### config.mk
export PLATFORM = asap7
export DESIGN_NAME = up_ramcfg_rdarb2
export DESIGN_NICKNAME = d
export VERILOG_FILES = /design/src/rtl/up_ramcfg_rdarb2.sv
export SDC_FILE = /design/constraint.sdc
export NUM_CORES = 1
export LEC_CHECK = 0
export BUFFER_PORTS_ARGS = -buffer_cell BUFx2_ASAP7_75t_R
export CAP_MARGIN = 40
export CORE_MARGIN = 2.5
export CORE_UTILIZATION = 37
export CORNER = TC
export DETAILED_ROUTE_END_ITERATION = 10
export PLACE_DENSITY = 0.88
export SETUP_SLACK_MARGIN = 20.0
export SLEW_MARGIN = 20
export SYNTH_ARGS = -nofsm -noshare
export SYNTH_HDL_FRONTEND = slang
export SYNTH_SLANG_ARGS = --single-unit
### constraint.sdc
# times in ps, capacitances in fF
create_clock -name clk -period 392 [get_ports clk]
set_input_delay 78.4 -clock clk [delete_from_list [all_inputs] [get_ports clk]]
set_output_delay 78.4 -clock clk [all_outputs]
set_load 0.5 [all_outputs]
### src/rtl/up_ramcfg_rdarb2.sv
// Round-robin arbiter sharing the RAM macro engine read port between two requesters,
// with a 2-cycle return tag pipeline and a starvation guard that opens idle slots for CPU reads.
module up_ramcfg_rdarb2 #(
  parameter int G_ADDR   = 10,
  parameter int G_WIDTH  = 32,
  parameter int G_STARVE = 8
) (
  input  logic               clk,
  input  logic               rst_n,
  input  logic               req0_re,
  input  logic [G_ADDR-1:0]  req0_ra,
  output logic               req0_gnt,
  output logic               req0_vld,
  output logic [G_WIDTH-1:0] req0_rdd,
  input  logic               req1_re,
  input  logic [G_ADDR-1:0]  req1_ra,
  output logic               req1_gnt,
  output logic               req1_vld,
  output logic [G_WIDTH-1:0] req1_rdd,
  input  logic               upen,
  input  logic               uprs,
  input  logic               uprdy,
  output logic               oeng_re,
  output logic [G_ADDR-1:0]  oeng_ra,
  input  logic [G_WIDTH-1:0] ieng_rdd
);

  localparam int            CW        = (G_STARVE < 1) ? 1 : $clog2(G_STARVE + 1);
  localparam logic [CW-1:0] STV_MAX   = CW'(G_STARVE);
  localparam logic          STARVE_EN = (G_STARVE != 0);

  logic          cpuPend;
  logic          idleSlot;
  logic          grant0;
  logic          grant1;
  logic          anyGrant;
  logic          last_q,   last_d;
  logic [CW-1:0] stvCnt_q, stvCnt_d;
  logic [1:0]    tagS1_q,  tagS2_q;

  assign cpuPend  = upen & uprs & ~uprdy;
  assign idleSlot = STARVE_EN & cpuPend & (stvCnt_q == STV_MAX);

  // Under contention the requester that was not granted last wins; an idle slot blocks both.
  always_comb begin
    grant0 = 1'b0;
    grant1 = 1'b0;
    if (!idleSlot) begin
      if (req0_re && req1_re) begin
        grant0 = last_q;
        grant1 = ~last_q;
      end else begin
        grant0 = req0_re;
        grant1 = req1_re;
      end
    end
  end

  assign anyGrant = grant0 | grant1;
  assign last_d   = anyGrant ? grant1 : last_q;

  // Count back-to-back engine grants seen by a waiting CPU read, saturating at the limit.
  always_comb begin
    stvCnt_d = stvCnt_q;
    if (idleSlot || !cpuPend || !anyGrant) begin
      stvCnt_d = '0;
    end else if (stvCnt_q != STV_MAX) begin
      stvCnt_d = stvCnt_q + 1'b1;
    end
  end

  always_ff @(posedge clk or negedge rst_n) begin
    if (!rst_n) begin
      last_q   <= 1'b1;
      stvCnt_q <= '0;
      tagS1_q  <= 2'b00;
      tagS2_q  <= 2'b00;
    end else begin
      last_q   <= last_d;
      stvCnt_q <= stvCnt_d;
      tagS1_q  <= {grant0, grant1};
      tagS2_q  <= tagS1_q;
    end
  end

  assign req0_gnt = grant0;
  assign req1_gnt = grant1;
  assign oeng_re  = anyGrant;
  assign oeng_ra  = grant1 ? req1_ra : req0_ra;

  // Tag stage 2 lines up with the macro's read data two cycles after the grant.
  assign req0_vld = tagS2_q[1];
  assign req1_vld = tagS2_q[0];
  assign req0_rdd = ieng_rdd;
  assign req1_rdd = ieng_rdd;

endmodule

Word-level counts from Yosys, hierarchy flattened
Cells that the tools add are included.
Storage, ports and cells
  register bits after elaboration: 9
  output and inout port bits: 79
  input port bits: 59
  word-level logic and storage cells: 26
Cells by class
  bitwise logic cells: 6
  add/sub/neg operators: 1
  multiplexer cells: 7
  equal/unequal tests: 2
  reductions and logical operators: 6
Operator list (number)
  10-bit two-way mux: 1
  4-bit two-way mux: 2
  4-bit by 1-bit adder with 4-bit output, second input constant: 1
  4-bit equality test, second input constant: 1
  1-bit two-way mux: 4
  4-bit inequality test, second input constant: 1
  1-bit bitwise AND: 3
  1-bit logical NOT: 2
  1-bit logical OR: 2
  1-bit NOT: 2
  2-bit nonzero test: 1
  1-bit logical AND: 1
  1-bit OR: 1

Depth between registers and ports, before layout
Gate-level depths: netlist (run 1).
  word-level depth: 8
  depth in mapped cells: 5
  mapped depth without buffers: 4

Least setup slack after synthesis (run 1)
No wires, ideal clock.
  path type: input -> output
  start point: in uprdy
  end point: out oeng_ra[0]
  arrival time: 192.8 ps
  cell stages on the path: 5
  data required time: 313.6 ps
  path slack: 120.8 ps
  path through: INVx1 AND3x1 AO221x2 BUFx6f AO22x2
On the way
  cells in the longest elaborated chain, start to end: 5
RTL lines
  start: declaration: line 22  | input logic uprdy,
  1-bit NOT: line 41  | assign cpuPend = upen & uprs & ~uprdy;
  1-bit bitwise AND: line 41
  1-bit bitwise AND: line 42  | assign idleSlot = STARVE_EN & cpuPend & (stvCnt_q == STV_MAX);
  1-bit two-way mux: line 48  | if (!idleSlot) begin
  10-bit two-way mux: line 89  | assign oeng_ra = grant1 ? req1_ra : req0_ra;
  end: declaration: line 24  | output logic [G_ADDR-1:0] oeng_ra,
No other way between the ends.

Worst setup path after layout (run 1)
  start point: reg stvCnt_q[3]
  end point: out oeng_ra[8]
On the way
  cells in the longest elaborated chain, start to end: 4
RTL lines
  start: declaration: line 38  | logic [CW-1:0] stvCnt_q, stvCnt_d;
  start signal: assignment: line 80  | stvCnt_q <= stvCnt_d;
  4-bit equality test: line 42
  1-bit bitwise AND: line 42
  1-bit two-way mux: line 48
  10-bit two-way mux: line 89
No other way between the ends.

==> results of run 1 <==
## registers in the layout (all words and copies together), names as in the netlist
signal	count
tagS2_q	2
stvCnt_q	4
tagS1_q	2
last_q	1
## path summary, 6_finish.rpt
path,endpoint,from,depth (start not counted),slack [ps]
worst min-delay path,stvCnt_q[0],rst_n,1,36
min in group clk,tagS2_q[1],tagS1_q[1],1,45
max in group asynchronous,last_q,rst_n,1,324
worst min register to register,tagS2_q[1],tagS1_q[1],1,45
worst max-delay path,oeng_ra[8],stvCnt_q[3],5,56
worst max register to register,last_q,stvCnt_q[0],3,186
## stage by stage
step / instances / hold WS, ps
2_1_floorplan: 138 / 46.6
3_3_place_gp: 154 / 47.0
3_5_place_dp: 154 / 48.3
4_1_cts: 158 / 35.5
5_1_grt: 158 / 36.1
6_report: 158 / 36.3
## power groups by stage
stage	sequential (mW)	combinational, mW	clock, mW
6_report	0.0210	0.0216	0.0191
2_1_floorplan	0.0213	0.0222	0
3_3_place_gp	0.0214	0.0219	0
4_1_cts	0.0210	0.0221	0.0196
3_5_place_dp	0.0214	0.0221	0
5_1_grt	0.0211	0.0232	0.0199
## cells in the final DEF (no fill, tap or decap), types with 2 or more instances in the layout
master       netlist  final
BUFx2             65     45
AND3x1             2      2
INVx1             12     12
TIEHIx1            1      9
AO22x2             9      9
AND2x2            14     14
AO21x1             2      2
AO22x1             2      2
OA21x2             2      2
DFFASRHQNx1        9      9
## final cells by class
class | instances | share of cell area
Multi-Input combinational cell | 40 | 0.332
Sequential cell | 9 | 0.256
Timing Repair Buffer | 41 | 0.225
Tap cell | 42 | 0.0920
Inverter | 13 | 0.0438
Tie cell | 9 | 0.0296
Clock buffer | 4 | 0.0219
## metal layers
layer	track usage	up-vias	routed length, um
M7	0	-	0
M6	0.00495	0	4
M5	0.0297	24	49
M4	0.0176	85	38
M3	0.0497	65	117
M2	0.0402	378	79
M1	-	309	-
## cells by family after synthesis
family                    Yosys count  synth area share
xor gates and xnor gates            2            0.0239
and+or+nand+nor                    21             0.139
buffers and inverters              80             0.414
other                               1           0.00326
DFF                                 9             0.254
AOI/OAI and AO/OA                  17             0.166
==> flow_summary_export.csv, run 1 <==
group,metric,value,unit
outcome,status,"complete, no violations",
setup_path,crit_arrival,258,ps
clocking,clkTransAtPathRegs,17,ps
floorplanning,io_pins,138,
pwr,combPwrFrac,0.351,
clocking,clk_latency,38,ps
synth,synthFlopType,"DFFASRHQNx1",
floorplanning,die_w,11.0,um
synth,synthTopCellsByArea,"BUFx2 (35%), DFFASRHQNx1 (25%), AO22x2 (9.8%)",
synth,ys_seq_elements,9,
placed_design,io_buffers,41,
cells_and_area,final-seq-area,3.41,um^2
synth,synth.yosys.seq_area_share,0.254,
grt,grt_max_degree,13,
detailed_routing,drt_iter0_drc,13,
grt,track_usage,0.0279,
sta,fmaxAchievable,2980,MHz
setup_path,cp_max_fo,11,
cells_and_area,utilization,0.395,
detailed_routing,drt-pass1-iter-count,2,
placed_design,pre_cts_slack,76.5,ps
detailed_routing,ant_nets,0,
job,maxCapViolations,0,
clocking,cts.sinks,9,
clocking,root_buffer,"BUFx2",
pwr,p_leak,9.05,nW
grt,grt_pass1_vias,800,
cells_and_area,fin_area,13.3,um^2
setup_path,path_cells,"INVx2, AND4x1, AO221x2, AO22x2, BUFx2",
cells_and_area,diodes,0,
floorplanning,row_count,21,
hold_path,min_path_type,"input port to async pin",
cells_and_area,multi_input_area,4.42,um^2
sta,setup_viol,0,
floorplanning,dieArea,122,um^2
grt,grt_pass1_wl,423,um
sta,slew_headroom,0.741,
sta,min_period,336,ps
sta,worst_slew_pin_slew,83.0,ps
clocking,h-tree-depth,1,
setup_path,critical_path.max_stage_delay,67,ps
synth,yosysTopAreaCell,"BUFx2",
synth,synthTopCellsByCount,"BUFx2 (65), AND2x2 (14), INVx1 (12), AO22x2 (9), DFFASRHQNx1 (9)",
cells_and_area,nNetsFinal,176,
placed_design,finalWeightedCongestion,0.458,
floorplanning,core-area,33.7,um^2
cells_and_area,drive_above_1_share,0.647,
detailed_routing,wirelength,289,um
synth,synth_area_per_cell,0.103,um^2
synth,ys_types,22,
setup_path,startpoint_type,"flop",
placed_design,placed_cell_area,13.0,um^2
sta,tns,0,ps
synth,synthDominantCellAreaShare,0.353,
cells_and_area,fillerInstances,167,
sta,period_share,0.857,
synth,synth_cells,130,
clocking,clk_path_buf_depth,2,
detailed_routing,drt-wirelength-per-cell,1.83,um
clocking,cts_hold_buf,0,
detailed_routing,drc,0,
synth,postSynth.asyncResetShare,1.00,
pwr,swShare,0.289,
pwr,p_int,43.9,uW
setup_path,crit_slowest_cell,"DFFASRHQNx1",
setup_path,worstPathRequired,314,ps
sta,finalHoldViolCount,0,
placed_design,dp_hpwl,255,um
clocking,post-cts-setup-buffer-count,0,
sta,rsz0062_at_grt,"false",
pwr,powerDensity,4640,nW/um^2
detailed_routing,drt-vias-per-instance,5.45,
detailed_routing,vias,861,
setup_path,crit_family,"compound AO/OA/AOI/OAI gates",
pwr,seq_power_share,0.340,
clocking,cts_tree,"done",
clocking,cts-resized-gates,0,
floorplanning,start_util,0.399,
synth,synth.most_common_cell,"BUFx2",
pwr,peakVddDrop,1.17,mV
setup_path,cp-end-kind,"primary output",
floorplanning,die_y,11.0,um
synth,synth.cell_area,13.4,um^2
setup_path,critPathKind,"flop to primary output",
pwr,power,61.7,uW
setup_path,path_buf_inv,2,
sta,slew_violations,0,
clocking,numCtsBuffers,3,
sta,final.setup_skew,2.27,ps
synth,yosysWarnings,1,
cells_and_area,area_delta_synth_final,-0.868,%
pwr,clkPwrFrac,0.309,
sta,final.setup.worst_slack,55.9,ps
pwr,p_switching,17.8,uW
grt,grt_overflow,0,
No activity file was read; power rests on OpenSTA's default activity.
==> inputs of run 2 (changes only) <==
--- a/config.mk
+++ b/config.mk
@@ -6,12 +6,12 @@
 export NUM_CORES = 1
 export LEC_CHECK = 0
 export BUFFER_PORTS_ARGS = -buffer_cell BUFx2_ASAP7_75t_R
-export CAP_MARGIN = 40
+export CAP_MARGIN = 5
 export CORE_MARGIN = 2.5
-export CORE_UTILIZATION = 37
+export CORE_UTILIZATION = 35
 export CORNER = TC
 export DETAILED_ROUTE_END_ITERATION = 10
-export PLACE_DENSITY = 0.88
+export PLACE_DENSITY = 0.87
 export SETUP_SLACK_MARGIN = 20.0
 export SLEW_MARGIN = 20
 export SYNTH_ARGS = -nofsm -noshare
==> run 2 against run 1 <==
Clock power up 50%. Sequential cell count unchanged. First-iteration DRC count is 62% lower. Critical path depth shrank 1. Worst hold slack lost 3.7 ps. Total power is 15% higher. Maximum frequency shrank 0.57%. Critical path type unchanged.
==> flow_summary_export.csv, run 2 (synthesis results as in run 1) <==
group,metric,value,unit
outcome,status,"complete, no violations",
clocking,cts_tree,"done",
detailed_routing,drc,0,
setup_path,cp_max_fo,11,
sta,final.setup_skew,2.54,ps
setup_path,worstPathRequired,314,ps
floorplanning,dieArea,125,um^2
clocking,root_buffer,"BUFx2",
sta,fmaxAchievable,2960,MHz
clocking,post-cts-setup-buffer-count,0,
cells_and_area,nNetsFinal,176,
placed_design,finalWeightedCongestion,0.454,
setup_path,startpoint_type,"flop",
clocking,cts.sinks,9,
floorplanning,core-area,36.6,um^2
placed_design,dp_hpwl,250,um
cells_and_area,fillerInstances,181,
detailed_routing,ant_nets,0,
grt,grt_pass1_vias,823,
sta,slew_headroom,0.742,
pwr,p_switching,19.2,uW
pwr,seq_power_share,0.293,
cells_and_area,largest_reg_flops,4,
cells_and_area,layout_common_cells,"BUFx2 (44), AND2x2 (14), INVx1 (12)",
setup_path,crit_slowest_cell,"DFFASRHQNx1",
setup_path,crit_arrival,260,ps
floorplanning,io_pins,138,
sta,rsz0062_at_grt,"false",
grt,grt_max_degree,13,
cells_and_area,max_flop_register,"stvCnt_q",
cells_and_area,final_common_cell,"BUFx2",
sta,setup_viol,0,
pwr,p_leak,9.29,nW
floorplanning,die_w,11.2,um
sta,hold_ws,32.5,ps
detailed_routing,wirelength,285,um
pwr,p_int,52.0,uW
cells_and_area,drive_above_1_share,0.647,
clocking,clk_latency,39,ps
setup_path,critical_path.max_stage_delay,74,ps
setup_path,critPathKind,"flop to primary output",
pwr,combPwrFrac,0.305,
pwr,peakVddDrop,1.18,mV
hold_path,min_path_type,"input port to async pin",
detailed_routing,drt-pass1-iter-count,2,
detailed_routing,vias,862,
cells_and_area,largest_registers,"stvCnt_q x4, tagS1_q x2, tagS2_q x2",
cells_and_area,diodes,0,
pwr,clkPwrFrac,0.402,
placed_design,io_buffers,41,
sta,worst_slew_pin_slew,82.6,ps
sta,tns,0,ps
clocking,clkTransAtPathRegs,20,ps
floorplanning,row_count,22,
job,maxCapViolations,0,
setup_path,ff2ff_setup_slack,184,ps
clocking,clk_path_buf_depth,2,
pwr,powerDensity,5280,nW/um^2
clocking,numCtsBuffers,3,
floorplanning,start_util,0.367,
grt,track_usage,0.0286,
sta,min_period,338,ps
cells_and_area,utilization,0.369,
clocking,cts-resized-gates,0,
pwr,swShare,0.270,
cells_and_area,area_delta_synth_final,0.544,%
setup_path,path_cells,"AND4x1, AO221x2, AO22x1, BUFx2",
setup_path,cp-end-kind,"primary output",
detailed_routing,drt-vias-per-instance,5.39,
grt,grt_pass1_wl,426,um
sta,finalHoldViolCount,0,
clocking,h-tree-depth,1,
clocking,cts_hold_buf,0,
detailed_routing,drt-wirelength-per-cell,1.78,um
sta,period_share,0.862,
sta,slew_violations,0,
grt,grt_overflow,0,
detailed_routing,drt_iter0_drc,5,
floorplanning,die_y,11.2,um
[run 2: changes by cell type in the layout (fill, tap and decap cells not counted)]
| cell | change |
|---|---|
| BUFx10 | +1 |
| BUFx2 | -1 |
[run 2: power by group through the flow]
stage          Clock [mW]  Sequential, mW  Combinational, mW
2_1_floorplan           0          0.0213             0.0222
3_3_place_gp            0          0.0214             0.0219
3_5_place_dp            0          0.0214             0.0222
4_1_cts            0.0292          0.0209             0.0221
5_1_grt            0.0306          0.0210             0.0234
6_report           0.0286          0.0209             0.0217
[run 2: layout make-up]
| cell class | count | area [um^2] | share of cell area |
|---|---|---|---|
| clock buffer | 4 | 0.423 | 0.0313 |
| sequential | 9 | 3.41 | 0.253 |
| tie | 9 | 0.394 | 0.0292 |
| multi-input combinational | 40 | 4.42 | 0.327 |
| inverter | 13 | 0.583 | 0.0432 |
| tap | 44 | 1.28 | 0.0950 |
| timing repair buffer | 41 | 2.99 | 0.221 |
[run 2: through the flow]
stage / instance area [um^2] / worst slack [ps] / instances / power (mW)
2_1_floorplan: 13.8 / 121 / 138 / 0.0435
3_3_place_gp: 13.1 / 79.1 / 156 / 0.0433
3_5_place_dp: 13.1 / 77.0 / 156 / 0.0435
4_1_cts: 13.5 / 52.8 / 160 / 0.0723
5_1_grt: 13.5 / 41.4 / 160 / 0.0749
6_report: 13.5 / 54.0 / 160 / 0.0712
[run 2: per-layer routing]
layer / global-route usage / routed length [um] / up-vias
M7: 0 / 0 / -
M6: 0.00397 / 2 / 0
M5: 0.0409 / 74 / 24
M4: 0.0145 / 31 / 104
M3: 0.0471 / 102 / 57
M2: 0.0403 / 74 / 368
M1: - / - / 309
[run 2: path summary, 6_finish.rpt]
path,cells past startpoint,from,to
min,1,rst_n,tagS2_q[1]
min in group clk,1,tagS1_q[0],tagS2_q[0]
max,4,stvCnt_q[0],oeng_ra[9]
max in group asynchronous,1,rst_n,last_q
max reg2reg,3,stvCnt_q[0],last_q
min reg2reg,1,tagS1_q[0],tagS2_q[0]
[run 2: critical path: cells and delay by family, from the launching register on]
family,cells,cell delay [ps]
and+or+nand+nor,1,45
buffers and inverters,1,19
DFF,1,74
AOI/OAI and AO/OA,2,80
